### src/rtl/hazard_ctrl_if.sv
// Hazard control bundle: pipeline-side hazard inputs and the resulting
// forwarding selects, stall/flush strobes and perf counters.
// master = pipeline side, slave = hazard_ctrl_unit.
interface hazard_ctrl_if #(
    parameter int ADDR_W  = 5,
    parameter int NUM_SRC = 2,
    parameter int CNT_W   = 16
);
    logic [NUM_SRC*ADDR_W-1:0] rs_d_addr;
    logic [NUM_SRC*ADDR_W-1:0] rs_e_addr;
    logic [ADDR_W-1:0]         rde_addr;
    logic [ADDR_W-1:0]         rdm_addr;
    logic [ADDR_W-1:0]         rdw_addr;
    logic [ADDR_W-1:0]         rdt_addr;
    logic                      reg_wr_en_e;
    logic                      reg_wr_en_m;
    logic                      reg_wr_en_w;
    logic                      reg_wr_en_t;
    logic                      mem_rd_e;
    logic                      br_taken_e;
    logic [NUM_SRC*2-1:0]      fwd_sel;
    logic                      stall_f;
    logic                      stall_d;
    logic                      flush_d;
    logic                      flush_e;
    logic [CNT_W-1:0]          stall_cnt;
    logic [CNT_W-1:0]          flush_cnt;

    modport master (
        output rs_d_addr, rs_e_addr, rde_addr, rdm_addr, rdw_addr, rdt_addr,
        output reg_wr_en_e, reg_wr_en_m, reg_wr_en_w, reg_wr_en_t,
        output mem_rd_e, br_taken_e,
        input  fwd_sel, stall_f, stall_d, flush_d, flush_e, stall_cnt, flush_cnt
    );

    modport slave (
        input  rs_d_addr, rs_e_addr, rde_addr, rdm_addr, rdw_addr, rdt_addr,
        input  reg_wr_en_e, reg_wr_en_m, reg_wr_en_w, reg_wr_en_t,
        input  mem_rd_e, br_taken_e,
        output fwd_sel, stall_f, stall_d, flush_d, flush_e, stall_cnt, flush_cnt
    );
endinterface

### src/rtl/hazard_ctrl_unit.sv
// Hazard control unit: M/W/T operand forwarding, multi-cycle load-use stall
// FSM and branch-redirect flushing.
// Optional macro HAZARD_PERF_CNT_EN enables saturating stall/flush counters;
// without it the counter ports are tied to zero.
//
// state   | meaning
// --------+-------------------------------------------------------------
// S_IDLE  | no hazard in progress; a load-use hit here is bubble #1
// S_STALL | remaining load-use bubbles; cnt_q counts them down to 1
module hazard_ctrl_unit #(
    parameter int ADDR_W   = 5,
    parameter int NUM_SRC  = 2,
    parameter int LOAD_LAT = 1,
    parameter int CNT_W    = 16
) (
    input  logic         clk,
    input  logic         rst,
    hazard_ctrl_if.slave hif
);
    localparam int CNT_LW = (LOAD_LAT < 1) ? 1 : $clog2(LOAD_LAT + 1);

    localparam logic [0:0] S_IDLE  = 1'b0;
    localparam logic [0:0] S_STALL = 1'b1;

    logic [0:0]            state_q, state_d;
    logic [CNT_LW-1:0]     cnt_q, cnt_d;
    logic [ADDR_W-1:0]     rs_e_i;
    logic [NUM_SRC*2-1:0]  fwd_sel_c;
    logic                  lu;
    logic                  stall_c;
    logic                  flush_d_c;
    logic                  flush_e_c;

    // Per-source forwarding select, M beats W beats T; x0 never forwards
    always_comb begin
        fwd_sel_c = '0;
        rs_e_i    = '0;
        for (int i = 0; i < NUM_SRC; i++) begin
            rs_e_i = hif.rs_e_addr[i*ADDR_W +: ADDR_W];
            if (hif.reg_wr_en_m && (hif.rdm_addr != '0) && (rs_e_i == hif.rdm_addr))
                fwd_sel_c[2*i +: 2] = 2'b10;
            else if (hif.reg_wr_en_w && (hif.rdw_addr != '0) && (rs_e_i == hif.rdw_addr))
                fwd_sel_c[2*i +: 2] = 2'b01;
            else if (hif.reg_wr_en_t && (hif.rdt_addr != '0) && (rs_e_i == hif.rdt_addr))
                fwd_sel_c[2*i +: 2] = 2'b11;
        end
        if (rst)
            fwd_sel_c = '0;
    end

    // Load-use detect: a load in E writes a register that D is about to read
    always_comb begin
        lu = 1'b0;
        for (int i = 0; i < NUM_SRC; i++) begin
            if (hif.rs_d_addr[i*ADDR_W +: ADDR_W] == hif.rde_addr)
                lu = 1'b1;
        end
        lu = lu & hif.mem_rd_e & hif.reg_wr_en_e & (hif.rde_addr != '0);
    end

    // Stall FSM next-state and strobe decode; a taken branch wins over everything
    always_comb begin
        state_d   = state_q;
        cnt_d     = cnt_q;
        stall_c   = 1'b0;
        flush_d_c = 1'b0;
        flush_e_c = 1'b0;
        if (rst) begin
            state_d = S_IDLE;
            cnt_d   = '0;
        end else if (hif.br_taken_e) begin
            flush_d_c = 1'b1;
            flush_e_c = 1'b1;
            state_d   = S_IDLE;
            cnt_d     = '0;
        end else begin
            case (state_q)
                S_IDLE: begin
                    if (lu) begin
                        stall_c   = 1'b1;
                        flush_e_c = 1'b1;
                        if (LOAD_LAT > 1) begin
                            state_d = S_STALL;
                            cnt_d   = CNT_LW'(LOAD_LAT - 1);
                        end
                    end
                end
                S_STALL: begin
                    stall_c   = 1'b1;
                    flush_e_c = 1'b1;
                    cnt_d     = cnt_q - CNT_LW'(1);
                    if (cnt_q == CNT_LW'(1)) begin
                        state_d = S_IDLE;
                        cnt_d   = '0;
                    end
                end
                default: begin
                    state_d = S_IDLE;
                    cnt_d   = '0;
                end
            endcase
        end
    end

    // FSM state and bubble counter registers
    always_ff @(posedge clk) begin
        if (rst) begin
            state_q <= S_IDLE;
            cnt_q   <= '0;
        end else begin
            state_q <= state_d;
            cnt_q   <= cnt_d;
        end
    end

    assign hif.fwd_sel = fwd_sel_c;
    assign hif.stall_f = stall_c;
    assign hif.stall_d = stall_c;
    assign hif.flush_d = flush_d_c;
    assign hif.flush_e = flush_e_c;

`ifdef HAZARD_PERF_CNT_EN
    logic [CNT_W-1:0] stall_cnt_q, stall_cnt_d;
    logic [CNT_W-1:0] flush_cnt_q, flush_cnt_d;

    // Saturating event counters; stall_c is already low during reset
    always_comb begin
        stall_cnt_d = stall_cnt_q;
        flush_cnt_d = flush_cnt_q;
        if (stall_c && (stall_cnt_q != '1))
            stall_cnt_d = stall_cnt_q + CNT_W'(1);
        if (hif.br_taken_e && (flush_cnt_q != '1))
            flush_cnt_d = flush_cnt_q + CNT_W'(1);
    end

    // Counter registers
    always_ff @(posedge clk) begin
        if (rst) begin
            stall_cnt_q <= '0;
            flush_cnt_q <= '0;
        end else begin
            stall_cnt_q <= stall_cnt_d;
            flush_cnt_q <= flush_cnt_d;
        end
    end

    assign hif.stall_cnt = stall_cnt_q;
    assign hif.flush_cnt = flush_cnt_q;
`else
    assign hif.stall_cnt = '0;
    assign hif.flush_cnt = '0;
`endif
endmodule
### src/flat_wrapper.sv
// flat-port wrapper written by rule: the top's interface ports become plain ports
module hazard_ctrl_unit_flat 
#(
    parameter int ADDR_W   = 5,
    parameter int NUM_SRC  = 2,
    parameter int LOAD_LAT = 1,
    parameter int CNT_W    = 16
)
  (clk, rst, hif_rs_d_addr, hif_rs_e_addr, hif_rde_addr, hif_rdm_addr, hif_rdw_addr, hif_rdt_addr, hif_reg_wr_en_e, hif_reg_wr_en_m, hif_reg_wr_en_w, hif_reg_wr_en_t, hif_mem_rd_e, hif_br_taken_e, hif_fwd_sel, hif_stall_f, hif_stall_d, hif_flush_d, hif_flush_e, hif_stall_cnt, hif_flush_cnt);
  hazard_ctrl_if #(.ADDR_W(ADDR_W), .NUM_SRC(NUM_SRC), .CNT_W(CNT_W)) hif_i ();
  input  logic clk;
  input  logic rst;
  input wire logic [$bits(hif_i.rs_d_addr)-1:0] hif_rs_d_addr;
  input wire logic [$bits(hif_i.rs_e_addr)-1:0] hif_rs_e_addr;
  input wire logic [$bits(hif_i.rde_addr)-1:0] hif_rde_addr;
  input wire logic [$bits(hif_i.rdm_addr)-1:0] hif_rdm_addr;
  input wire logic [$bits(hif_i.rdw_addr)-1:0] hif_rdw_addr;
  input wire logic [$bits(hif_i.rdt_addr)-1:0] hif_rdt_addr;
  input wire logic [$bits(hif_i.reg_wr_en_e)-1:0] hif_reg_wr_en_e;
  input wire logic [$bits(hif_i.reg_wr_en_m)-1:0] hif_reg_wr_en_m;
  input wire logic [$bits(hif_i.reg_wr_en_w)-1:0] hif_reg_wr_en_w;
  input wire logic [$bits(hif_i.reg_wr_en_t)-1:0] hif_reg_wr_en_t;
  input wire logic [$bits(hif_i.mem_rd_e)-1:0] hif_mem_rd_e;
  input wire logic [$bits(hif_i.br_taken_e)-1:0] hif_br_taken_e;
  output wire logic [$bits(hif_i.fwd_sel)-1:0] hif_fwd_sel;
  output wire logic [$bits(hif_i.stall_f)-1:0] hif_stall_f;
  output wire logic [$bits(hif_i.stall_d)-1:0] hif_stall_d;
  output wire logic [$bits(hif_i.flush_d)-1:0] hif_flush_d;
  output wire logic [$bits(hif_i.flush_e)-1:0] hif_flush_e;
  output wire logic [$bits(hif_i.stall_cnt)-1:0] hif_stall_cnt;
  output wire logic [$bits(hif_i.flush_cnt)-1:0] hif_flush_cnt;
  assign hif_i.rs_d_addr = hif_rs_d_addr;
  assign hif_i.rs_e_addr = hif_rs_e_addr;
  assign hif_i.rde_addr = hif_rde_addr;
  assign hif_i.rdm_addr = hif_rdm_addr;
  assign hif_i.rdw_addr = hif_rdw_addr;
  assign hif_i.rdt_addr = hif_rdt_addr;
  assign hif_i.reg_wr_en_e = hif_reg_wr_en_e;
  assign hif_i.reg_wr_en_m = hif_reg_wr_en_m;
  assign hif_i.reg_wr_en_w = hif_reg_wr_en_w;
  assign hif_i.reg_wr_en_t = hif_reg_wr_en_t;
  assign hif_i.mem_rd_e = hif_mem_rd_e;
  assign hif_i.br_taken_e = hif_br_taken_e;
  assign hif_fwd_sel = hif_i.fwd_sel;
  assign hif_stall_f = hif_i.stall_f;
  assign hif_stall_d = hif_i.stall_d;
  assign hif_flush_d = hif_i.flush_d;
  assign hif_flush_e = hif_i.flush_e;
  assign hif_stall_cnt = hif_i.stall_cnt;
  assign hif_flush_cnt = hif_i.flush_cnt;
  hazard_ctrl_unit #(.ADDR_W(ADDR_W), .NUM_SRC(NUM_SRC), .LOAD_LAT(LOAD_LAT), .CNT_W(CNT_W)) u_core (.clk(clk), .rst(rst), .hif(hif_i));
endmodule
### config.mk
export PLATFORM = asap7
export DESIGN_NAME = hazard_ctrl_unit_flat
export DESIGN_NICKNAME = d
export VERILOG_FILES = /design/src/rtl/hazard_ctrl_if.sv /design/src/rtl/hazard_ctrl_unit.sv /design/src/flat_wrapper.sv
export SDC_FILE = /design/constraint.sdc
export NUM_CORES = 1
export LEC_CHECK = 0
export BUFFER_PORTS_ARGS = -buffer_cell BUFx2_ASAP7_75t_R
export CAP_MARGIN = 0
export CORE_ASPECT_RATIO = 1.2
export CORE_MARGIN = 1
export CORE_UTILIZATION = 35
export CORNER = BC
export DETAILED_ROUTE_END_ITERATION = 10
export HOLD_SLACK_MARGIN = 10.0
export PLACE_DENSITY = 0.79
export SYNTH_ARGS = -nofsm -noshare
export SYNTH_HDL_FRONTEND = slang
export SYNTH_SLANG_ARGS = --single-unit
export TNS_END_PERCENT = 100
### constraint.sdc
# times in ps, capacitances in fF
create_clock -name clk -period 150 [get_ports clk]
set_input_delay 15 -clock clk [delete_from_list [all_inputs] [get_ports clk]]
set_output_delay 15 -clock clk [all_outputs]
set_load 2 [all_outputs]
==> load_flow_metrics.sql, run 1 <==
INSERT INTO impl_metrics (metric_group, metric, value, unit) VALUES
('outcome', 'status', 'finished, final reports clean', ''),
('routing', 'detail_route.wirelength', '371', 'um'),
('setup_path', 'crit_path_frequent_cell', 'BUFx6f', ''),
('yosys', 'ys_ff_latch', '2', ''),
('sta', 'final-hold-violation-count', '0', ''),
('setup_path', 'slowest_delay', '28', 'ps'),
('floorplanning', 'die-height', '8.76', 'um'),
('routing', 'wl_m3', '167', 'um'),
('setup_path', 'critPathSlowestCell', 'OA211x2', ''),
('routing', 'dr_total_vias', '1156', ''),
('grt', 'grt_start_max_net_pins', '5', ''),
('clock_tree', 'total_number_of_h_tree_levels', '1', ''),
('layout', 'areaGrowthSynthToFinish', '59.2', '%'),
('setup_path', 'cp_top_family', 'simple AND/OR/NAND/NOR gates', ''),
('pwr', 'power.ir.vdd_worst', '0.00498', 'V'),
('placed_design', 'weighted_congestion_at_the_end_of_routability_driven_global_placement', '0.518', ''),
('sta', 'setup_viol', '0', ''),
('routing', 'detailedRoute.firstIterationViolations', '9', ''),
('setup_path', 'type_of_element_capturing_the_critical_path', 'output port', ''),
('floorplanning', 'floorplan.initialDensity', '37.0', '%'),
('routing', 'drtPass1Iterations', '2', ''),
('routing', 'drc', '0', ''),
('floorplanning', 'floorplan.core_area', '36.0', 'um2'),
('yosys', 'main_synth_ff_type', 'DFFHQNx1', ''),
('grt', 'grt_usage', '6.69', '%'),
('grt', 'first_global_vias', '1275', ''),
('clock_tree', 'clk_pin_slew_worst_paths', '5', 'ps'),
('sta', 'drv_slew', '0', ''),
('placed_design', 'io_buffer_count', '55', ''),
('setup_path', 'worst-setup-path-type', 'in -> out', ''),
('layout', 'layout_commonest_cell', 'TIELOx1', ''),
('min_path', 'worstHoldPathType', 'in -> reg', ''),
('sta', 'worst_clock_skew', '1.06', 'ps'),
('setup_path', 'critical_path_arrival', '135', 'ps'),
('placed_design', 'dp.final_hpwl', '321', 'um'),
('layout', 'finish.net_count', '234', ''),
('setup_path', 'setup.worst_path.start_class', 'input port', ''),
('yosys', 'post_synth_instance_area', '13.3', 'um2'),
('layout', 'finish.utilization', '58.9', '%'),
('clock_tree', 'numClockSinks', '2', ''),
('grt', 'grt_first_pass_wirelength', '571', 'um'),
('sta', 'clock.fmax', '6680', 'MHz'),
('layout', 'most-common-layout-cells', '32 x TIELOx1, 28 x BUFx3, 25 x BUFx2', ''),
('grt', 'grt.overflow.total', '0', ''),
('job', 'max-cap-violations', '0', ''),
('pwr', 'power_leakage', '0.0153', 'uW'),
('sta', 'slew_headroom', '93.4', '%'),
('routing', 'route.detailed.vias_per_inst', '4.98', ''),
('routing', 'ant_nets', '0', ''),
('yosys', 'netlist_instances', '116', ''),
('clock_tree', 'cts_buffer_count', '3', ''),
('floorplanning', 'ios', '88', ''),
('yosys', 'yosys_warnings', '1', ''),
('routing', 'wl_m4', '56', 'um'),
('yosys', 'synth_seq_area_share', '4.38', '%'),
('placed_design', 'detailed_place.area', '18.7', 'um2'),
('sta', 'final_cycle_share', '99.8', '%'),
('setup_path', 'cell_breakdown_of_the_critical_path', 'BUFx6f -> XOR2x2 -> OR3x1 -> OR4x1 -> OA211x2 -> BUFx6f', ''),
('yosys', 'postSynth.asyncResetShare', '0', '%'),
('sta', 'rsz0062_at_grt', 'yes', ''),
('routing', 'drt-wirelength-per-cell', '1.60', 'um'),
('layout', 'final_design_area_no_fill', '21.2', 'um2'),
('clock_tree', 'library_cell_used_as_clock_root_buffer', 'BUFx2', ''),
('floorplanning', 'die_x', '7.63', 'um'),
('sta', 'layout_min_cycle_time', '150', 'ps'),
('clock_tree', 'worst_skew_pair.late_latency', '25', 'ps'),
('setup_path', 'required', '135', 'ps'),
('floorplanning', 'floorplan_row_count', '24', ''),
('clock_tree', 'cts_tree', 'done', ''),
('setup_path', 'cp.buffers_inverters', '2', ''),
('sta', 'finalHoldWorstSlack', '14.3', 'ps'),
('layout', 'diodes', '0', ''),
('yosys', 'mean_instance_size_in_the_synthesized_netlist', '0.115', 'um2'),
('floorplanning', 'die_footprint', '66.8', 'um2'),
('clock_tree', 'clk_path_buf_depth', '2', ''),
('routing', 'm2Wirelength', '105', 'um'),
('layout', 'layout-drive-gt1-share', '63.6', '%'),
('pwr', 'finalPower', '232', 'uW'),
('setup_path', 'crit_fanout', '3', ''),
('yosys', 'yosys.cell_types.count', '20', ''),
('pwr', 'p_per_area', '10900', 'nW/um2'),
('sta', 'actual_slew_at_the_worst_max_slew_pin', '21.3', 'ps');
cell usage after synthesis (2+ instances only):
cell / instances / area [um2]
NAND2x1: 3 / 0.262
OR4x1: 2 / 0.204
XOR2x2: 19 / 3.05
DFFHQNx1: 2 / 0.583
OR3x1: 4 / 0.350
AND3x1: 4 / 0.350
AND4x1: 4 / 0.408
XNOR2x2: 20 / 3.21
XOR2x1: 2 / 0.350
OA211x2: 2 / 0.233
INVx1: 4 / 0.175
AND2x2: 3 / 0.262
BUFx2: 33 / 2.41
AND5x1: 2 / 0.233
OR5x1: 6 / 0.700
AOI21x1: 2 / 0.233
worst register-to-register path: stages (launching register included):
cell	delay (ps)
DFFHQNx1	39
XOR2x2	27
AND2x2	14
report_power, final:
part | internal [uW] | switching (uW) | leakage, uW
clock network | 26.1 | 12.2 | 0.000130
logic | 111 | 61.4 | 0.0148
registers | 20.4 | 0 | 0.000330
total | 158 | 73.6 | 0.0153
final timing paths:
kind                    startpoint              to  slack (ps)  cells past startpoint
setup / recovery  hif_rs_e_addr[6]  hif_fwd_sel[2]         0.3                      6
hold / removal      hif_br_taken_e  u_core.state_q          14                      3
setup reg to reg    u_core.state_q    u_core.cnt_q          60                      2
hold reg to reg       u_core.cnt_q  u_core.state_q          39                      1
layout make-up:
| type | instances | area, um2 |
|---|---|---|
| well taps | 48 | 1.40 |
| tie cells | 32 | 1.40 |
| fillers | 214 | 14.8 |
| repair buffers | 67 | 6.97 |
| clock buffers | 3 | 0.219 |
| flip-flops and latches | 2 | 0.583 |
| inverters | 4 | 0.175 |
| multi-input cells | 76 | 10.5 |
metrics by stage:
stage / cells / TNS (ps) / setup WS (ps)
finish: 232 / 0 / 0.321
detailed placement: 229 / -30.4 / -6.29
global placement: 229 / -29.1 / -5.84
CTS: 232 / -0.976 / -0.500
floorplan: 147 / 0 / 11.5
global route: 232 / -8.46 / -2.34
what timing repair did:
item | in CTS | in global routing
hold buffers | 0 | 0
endpoints found under the setup margin | 7 | 7
gates resized for setup | 47 | 21
setup buffers | 0 | 0
pin swaps | 20 | 25
logic make-up after synthesis:
group                  Yosys count  share of synthesized area, %
XOR/XNOR                        41                          49.6
buffers and inverters           37                          19.4
AND/OR/NAND/NOR                 29                          21.4
AO/OA/AOI/OAI                    6                          4.92
flip-flops                       2                          4.38
other                            1                         0.328
flip-flops by register name, summed over array words and instances, names as in the netlist:
signal and flops:
u_core.cnt_q 1, u_core.state_q 1
routing by layer:
layer,vias up,part of all wire (%),GRT usage (%)
M7,-,0,0
M6,0,0,0
M5,0,11,4.27
M4,49,15,5.07
M3,113,45,13.0
M2,531,28,10.6
M1,463,-,-
(Power assumes the default switching activity.)
==> inputs of run 2 (changes only) <==
Settings changed: BUFFER_PORTS_ARGS -buffer_cell BUFx2_ASAP7_75t_R to unset, CORE_UTILIZATION 35 to 50, DONT_BUFFER_PORTS set to 1, PLACE_DENSITY 0.79 to 0.75.
==> run 2 against run 1 <==
Net effect:
- combinational power shrank 45%
- wire length shrank 22%
- critical endpoint is now hif_fwd_sel[0]
- global-route usage shrank 0.18 points
- fmax grew 15%
- clock skew shrank 0.49 ps
- via count shrank 23%
==> load_flow_metrics.sql, run 2 (same netlist as run 1, synthesis figures left out) <==
INSERT INTO impl_metrics (metric_group, metric, value, unit) VALUES
('sta', 'final.setup.tns', '0', 'ps'),
('layout', 'final_design_area_no_fill', '13.8', 'um2'),
('setup_path', 'crit_fanout', '3', ''),
('floorplanning', 'floorplan.core_area', '25.1', 'um2'),
('placed_design', 'placement.setup.worst_slack', '20.0', 'ps'),
('sta', 'final-hold-violation-count', '0', ''),
('routing', 'route.detailed.vias_per_inst', '5.59', ''),
('setup_path', 'timing.reg2reg.worst_path_depth', '2', ''),
('layout', 'area.sequential', '0.583', 'um2'),
('setup_path', 'critical_path_arrival', '115', 'ps'),
('floorplanning', 'floorplan.initialDensity', '53.1', '%'),
('clock_tree', 'worst_skew_pair.late_latency', '24', 'ps'),
('routing', 'detailedRoute.firstIterationViolations', '6', ''),
('pwr', 'power_leakage', '0.00938', 'uW'),
('sta', 'layout_min_cycle_time', '130', 'ps'),
('pwr', 'p_per_area', '11100', 'nW/um2'),
('setup_path', 'type_of_element_capturing_the_critical_path', 'output port', ''),
('sta', 'layout_setup_ws', '20.2', 'ps'),
('pwr', 'power.ir.vdd_worst', '0.00422', 'V'),
('placed_design', 'detailed_place.area', '13.4', 'um2'),
('placed_design', 'weighted_congestion_at_the_end_of_routability_driven_global_placement', '0.533', ''),
('sta', 'final_cycle_share', '86.6', '%'),
('sta', 'rsz0062_at_grt', 'no', ''),
('routing', 'dr_total_vias', '889', ''),
('sta', 'finalHoldWorstSlack', '12.2', 'ps'),
('routing', 'detail_route.wirelength', '289', 'um'),
('grt', 'grt_start_max_net_pins', '5', ''),
('grt', 'grt_first_pass_wirelength', '422', 'um'),
('layout', 'layout-drive-gt1-share', '42.0', '%'),
('placed_design', 'io_buffer_count', '0', ''),
('floorplanning', 'die_footprint', '51.4', 'um2'),
('routing', 'drc', '0', ''),
('setup_path', 'required', '135', 'ps'),
('clock_tree', 'total_number_of_h_tree_levels', '1', ''),
('floorplanning', 'die_x', '6.71', 'um'),
('sta', 'slew_headroom', '93.3', '%'),
('sta', 'clock.fmax', '7700', 'MHz'),
('outcome', 'status', 'finished, final reports clean', ''),
('job', 'max-cap-violations', '0', ''),
('layout', 'most-common-layout-cells', '32 x TIELOx1, 20 x XNOR2x2, 19 x XOR2x2', ''),
('clock_tree', 'clk_pin_slew_worst_paths', '6', 'ps'),
('setup_path', 'setup.worst_path.start_class', 'input port', ''),
('clock_tree', 'cts_buffer_count', '3', ''),
('routing', 'drt-wirelength-per-cell', '1.82', 'um'),
('floorplanning', 'floorplan_row_count', '20', ''),
('layout', 'diodes', '0', ''),
('setup_path', 'worst-setup-path-type', 'in -> out', ''),
('grt', 'grt.overflow.total', '0', ''),
('clock_tree', 'numClockSinks', '2', ''),
('sta', 'setup_viol', '0', ''),
('layout', 'areaGrowthSynthToFinish', '3.61', '%'),
('floorplanning', 'ios', '88', ''),
('routing', 'wl_m3', '106', 'um'),
('min_path', 'hold-path-cell-count', '3', ''),
('layout', 'layout_commonest_cell', 'TIELOx1', ''),
('clock_tree', 'library_cell_used_as_clock_root_buffer', 'BUFx2', ''),
('grt', 'grt_usage', '6.51', '%'),
('clock_tree', 'clk_path_buf_depth', '2', ''),
('routing', 'wl_m4', '75', 'um'),
('min_path', 'worstHoldPathType', 'in -> reg', ''),
('floorplanning', 'die-height', '7.65', 'um'),
('layout', 'area_occupied_by_multi_input_gates', '10.1', 'um2'),
('layout', 'biggestRegsByFlops', 'u_core.cnt_q x1, u_core.state_q x1', ''),
('routing', 'drtPass1Iterations', '2', ''),
('placed_design', 'dp.final_hpwl', '271', 'um'),
('sta', 'actual_slew_at_the_worst_max_slew_pin', '21.5', 'ps'),
('clock_tree', 'cts_tree', 'done', ''),
('sta', 'worst_clock_skew', '0.567', 'ps'),
('layout', 'finish.utilization', '55.1', '%'),
('layout', 'finish.net_count', '169', ''),
('sta', 'drv_slew', '0', ''),
('grt', 'first_global_vias', '1020', ''),
('routing', 'ant_nets', '0', ''),
('routing', 'm2Wirelength', '56', 'um'),
('layout', 'num-fill-cells', '157', '');
run 2: cell count changes in the layout (fill, tap and decap cells not counted), sizes merged:
cell,delta
BUF,-65
run 2: final timing paths:
| kind | startpoint | endpoint | slack (ps) |
|---|---|---|---|
| worst max-delay path | hif_rs_e_addr[4] | hif_fwd_sel[0] | 20 |
| worst min-delay path | rst | u_core.state_q | 12 |
| worst max register to register | u_core.state_q | u_core.cnt_q | 58 |
| worst min register to register | u_core.cnt_q | u_core.state_q | 39 |
run 2: layout make-up:
class	instances	area share [%]
clock buffers	3	1.58
inverters	4	1.27
multi-input cells	76	73.3
flip-flops and latches	2	4.22
well taps	40	8.45
tie cells	32	10.1
repair buffers	2	1.06
run 2: per-layer routing:
layer / track usage (%) / vias up / part of all wire [%]
M1: - / 332 / -
M4: 7.56 / 43 / 26
M2: 8.33 / 400 / 19
M6: 0 / 0 / 0
M7: 0 / - / 0
M5: 6.30 / 0 / 18
M3: 10.9 / 114 / 37
run 2: power breakdown:
| group | switching [uW] | leakage, uW | internal (uW) |
|---|---|---|---|
| combinational | 30.8 | 0.00892 | 64.1 |
| clock | 11.9 | 0.000130 | 26.1 |
| sequential | 0 | 0.000330 | 20.4 |
run 2: worst max-delay path, cell delays in order:
cell and delay [ps]:
XOR2x2 17, OR3x1 19, OR4x1 29, OA211x2 33
run 2: repair_timing:
item | in CTS | in global routing
gates resized for setup | 0 | 0
setup buffers | 0 | 0
setup endpoints to repair | 0 | 0
endpoints found under the hold margin | 2 | 0
hold buffers | 2 | 0
run 2: stage by stage:
stage          std cells  total power (uW)
3_3_place_gp         154               113
5_1_grt              159               158
2_1_floorplan        147               130
3_5_place_dp         154               114
6_report             159               153
4_1_cts              159               153
==> inputs of run 3 (changes only) <==
Settings changed: CELL_PAD_IN_SITES_DETAIL_PLACEMENT set to 2, CELL_PAD_IN_SITES_GLOBAL_PLACEMENT set to 2, CORE_UTILIZATION 50 to 32, PLACE_DENSITY 0.75 to 0.87.
Clock period 150 ps to 130 ps, I/O delays scaled along.
==> run 3 against run 2 <==
Net effect:
- clock skew rose by 0.060 ps
- via count grew 6.7%
- critical path type unchanged
- sequential cell count stayed put
- clock-buffer cell count did not move
- critical path depth grew 1
- combinational power grew 18%
- cell count up 6.9%
- largest cell class unchanged
- sequential share of layout area down 0.11 points
- power rose by 17%
==> load_flow_metrics.sql, run 3 (same netlist as run 1, synthesis figures left out) <==
INSERT INTO impl_metrics (metric_group, metric, value, unit) VALUES
('clock_tree', 'total_number_of_h_tree_levels', '1', ''),
('floorplanning', 'floorplan.initialDensity', '33.9', '%'),
('setup_path', 'crit_fanout', '2', ''),
('routing', 'drt-wirelength-per-cell', '2.11', 'um'),
('clock_tree', 'cts_tree', 'done', ''),
('setup_path', 'required', '117', 'ps'),
('setup_path', 'critical_path_arrival', '113', 'ps'),
('floorplanning', 'die-height', '9.07', 'um'),
('layout', 'finish.net_count', '170', ''),
('setup_path', 'cp.buffers_inverters', '0', ''),
('clock_tree', 'post_cts_resized', '0', ''),
('grt', 'grt_first_pass_wirelength', '528', 'um'),
('sta', 'layout_min_cycle_time', '126', 'ps'),
('placed_design', 'io_buffer_count', '0', ''),
('floorplanning', 'floorplan.core_area', '39.4', 'um2'),
('outcome', 'status', 'finished, final reports clean', ''),
('routing', 'ant_nets', '0', ''),
('grt', 'first_global_vias', '1064', ''),
('layout', 'areaGrowthSynthToFinish', '6.46', '%'),
('setup_path', 'worst-setup-path-type', 'in -> out', ''),
('setup_path', 'type_of_element_capturing_the_critical_path', 'output port', ''),
('sta', 'clock.fmax', '7950', 'MHz'),
('routing', 'wl_m4', '67', 'um'),
('routing', 'route.detailed.vias_per_inst', '5.58', ''),
('clock_tree', 'numClockSinks', '2', ''),
('floorplanning', 'die_footprint', '71.5', 'um2'),
('pwr', 'power.ir.vdd_worst', '0.00557', 'V'),
('pwr', 'power_leakage', '0.00954', 'uW'),
('layout', 'diodes', '0', ''),
('routing', 'm2Wirelength', '90', 'um'),
('routing', 'wl_m3', '155', 'um'),
('floorplanning', 'ios', '88', ''),
('pwr', 'p_per_area', '12600', 'nW/um2'),
('routing', 'detailedRoute.firstIterationViolations', '12', ''),
('sta', 'final_cycle_share', '96.7', '%'),
('floorplanning', 'floorplan_row_count', '25', ''),
('grt', 'grt_usage', '6.21', '%'),
('layout', 'layout_commonest_cell', 'TIELOx1', ''),
('placed_design', 'dp.final_hpwl', '333', 'um'),
('placed_design', 'placement.setup.worst_slack', '4.13', 'ps'),
('layout', 'finish.utilization', '36.0', '%'),
('sta', 'worst_clock_skew', '0.627', 'ps'),
('clock_tree', 'cts_buffer_count', '3', ''),
('layout', 'num-fill-cells', '256', ''),
('routing', 'drc', '0', ''),
('grt', 'grt_start_max_net_pins', '5', ''),
('setup_path', 'cell_breakdown_of_the_critical_path', 'XOR2x2 -> OR5x1 -> NAND2x1 -> AO21x1 -> AND2x2', ''),
('placed_design', 'detailed_place.area', '13.7', 'um2'),
('setup_path', 'setup.worst_path.start_class', 'input port', ''),
('sta', 'setup_viol', '0', ''),
('sta', 'drv_slew', '0', ''),
('routing', 'detail_route.wirelength', '358', 'um'),
('clock_tree', 'clk_pin_slew_worst_paths', '6', 'ps'),
('clock_tree', 'worst_skew_pair.late_latency', '24', 'ps'),
('job', 'max-cap-violations', '0', ''),
('routing', 'uppermost_routed_layer', 'M5', ''),
('layout', 'most-common-layout-cells', '32 x TIELOx1, 20 x XNOR2x2, 19 x XOR2x2', ''),
('sta', 'actual_slew_at_the_worst_max_slew_pin', '23.5', 'ps'),
('layout', 'biggestRegsByFlops', 'u_core.cnt_q x1, u_core.state_q x1', ''),
('min_path', 'worstHoldPathType', 'in -> reg', ''),
('setup_path', 'critPathSlowestCell', 'OR5x1', ''),
('sta', 'finalHoldWorstSlack', '11.5', 'ps'),
('setup_path', 'cp_top_family', 'simple AND/OR/NAND/NOR gates', ''),
('layout', 'layout-drive-gt1-share', '42.5', '%'),
('clock_tree', 'clk_path_buf_depth', '2', ''),
('placed_design', 'weighted_congestion_at_the_end_of_routability_driven_global_placement', '0.550', ''),
('clock_tree', 'library_cell_used_as_clock_root_buffer', 'BUFx2', ''),
('sta', 'final-hold-violation-count', '0', ''),
('routing', 'drtPass1Iterations', '2', ''),
('sta', 'layout_setup_ws', '4.23', 'ps'),
('floorplanning', 'die_x', '7.89', 'um'),
('layout', 'final_design_area_no_fill', '14.2', 'um2'),
('setup_path', 'slowest_delay', '35', 'ps'),
('routing', 'dr_total_vias', '949', ''),
('grt', 'grt.overflow.total', '0', ''),
('sta', 'slew_headroom', '92.7', '%');
## run 3: cell types whose count changed in the layout (fill, tap and decap cells not counted)
cell	before	now
BUFx3	0	1
## run 3: timing repair
action | in CTS | in global routing
endpoints found under the setup margin | 0 | 3
endpoints found under the hold margin | 2 | 0
hold buffers | 2 | 0
setup buffers | 0 | 1
## run 3: routing by layer
metal  global-route usage [%]  vias up
M6                          0        0
M3                       12.3      112
M7                          0        -
M2                       9.03      452
M4                       4.69       50
M1                          -      335
M5                       4.70        0
## run 3: worst reg2reg max path, stage delays in order (launching register included)
cell	delay [ps]
DFFHQNx1	38
BUFx3	15
XOR2x2	23
AND2x2	14
## run 3: stage by stage
stage	cells	setup TNS, ps	power, uW
after global placement	164	0	131
after CTS	169	0	178
after global routing	170	-0.373	186
after detailed placement	164	0	133
after floorplan	147	-3.34	150
final	170	0	179
## run 3: final timing paths
| kind | endpoint | cells past startpoint | slack, ps | startpoint |
|---|---|---|---|---|
| max | hif_stall_f | 5 | 4 | hif_rs_d_addr[4] |
| min | u_core.state_q | 3 | 11 | rst |
| max reg2reg | u_core.cnt_q | 3 | 28 | u_core.state_q |
| min reg2reg | u_core.state_q | 1 | 39 | u_core.cnt_q |
## run 3: cell type report
type	count	area (um2)	area share, %
clock buffers	3	0.219	1.54
inverters	4	0.175	1.23
multi-input cells	76	10.1	71.3
flip-flops and latches	2	0.583	4.11
well taps	50	1.46	10.3
tie cells	32	1.40	9.87
repair buffers	3	0.233	1.64
## run 3: where the power goes
group	switching (uW)	leakage, uW	internal (uW)
sequential	0	0.000330	23.6
clock	13.8	0.000130	30.1
combinational	37.5	0.00908	74.1
total	51.2	0.00954	128
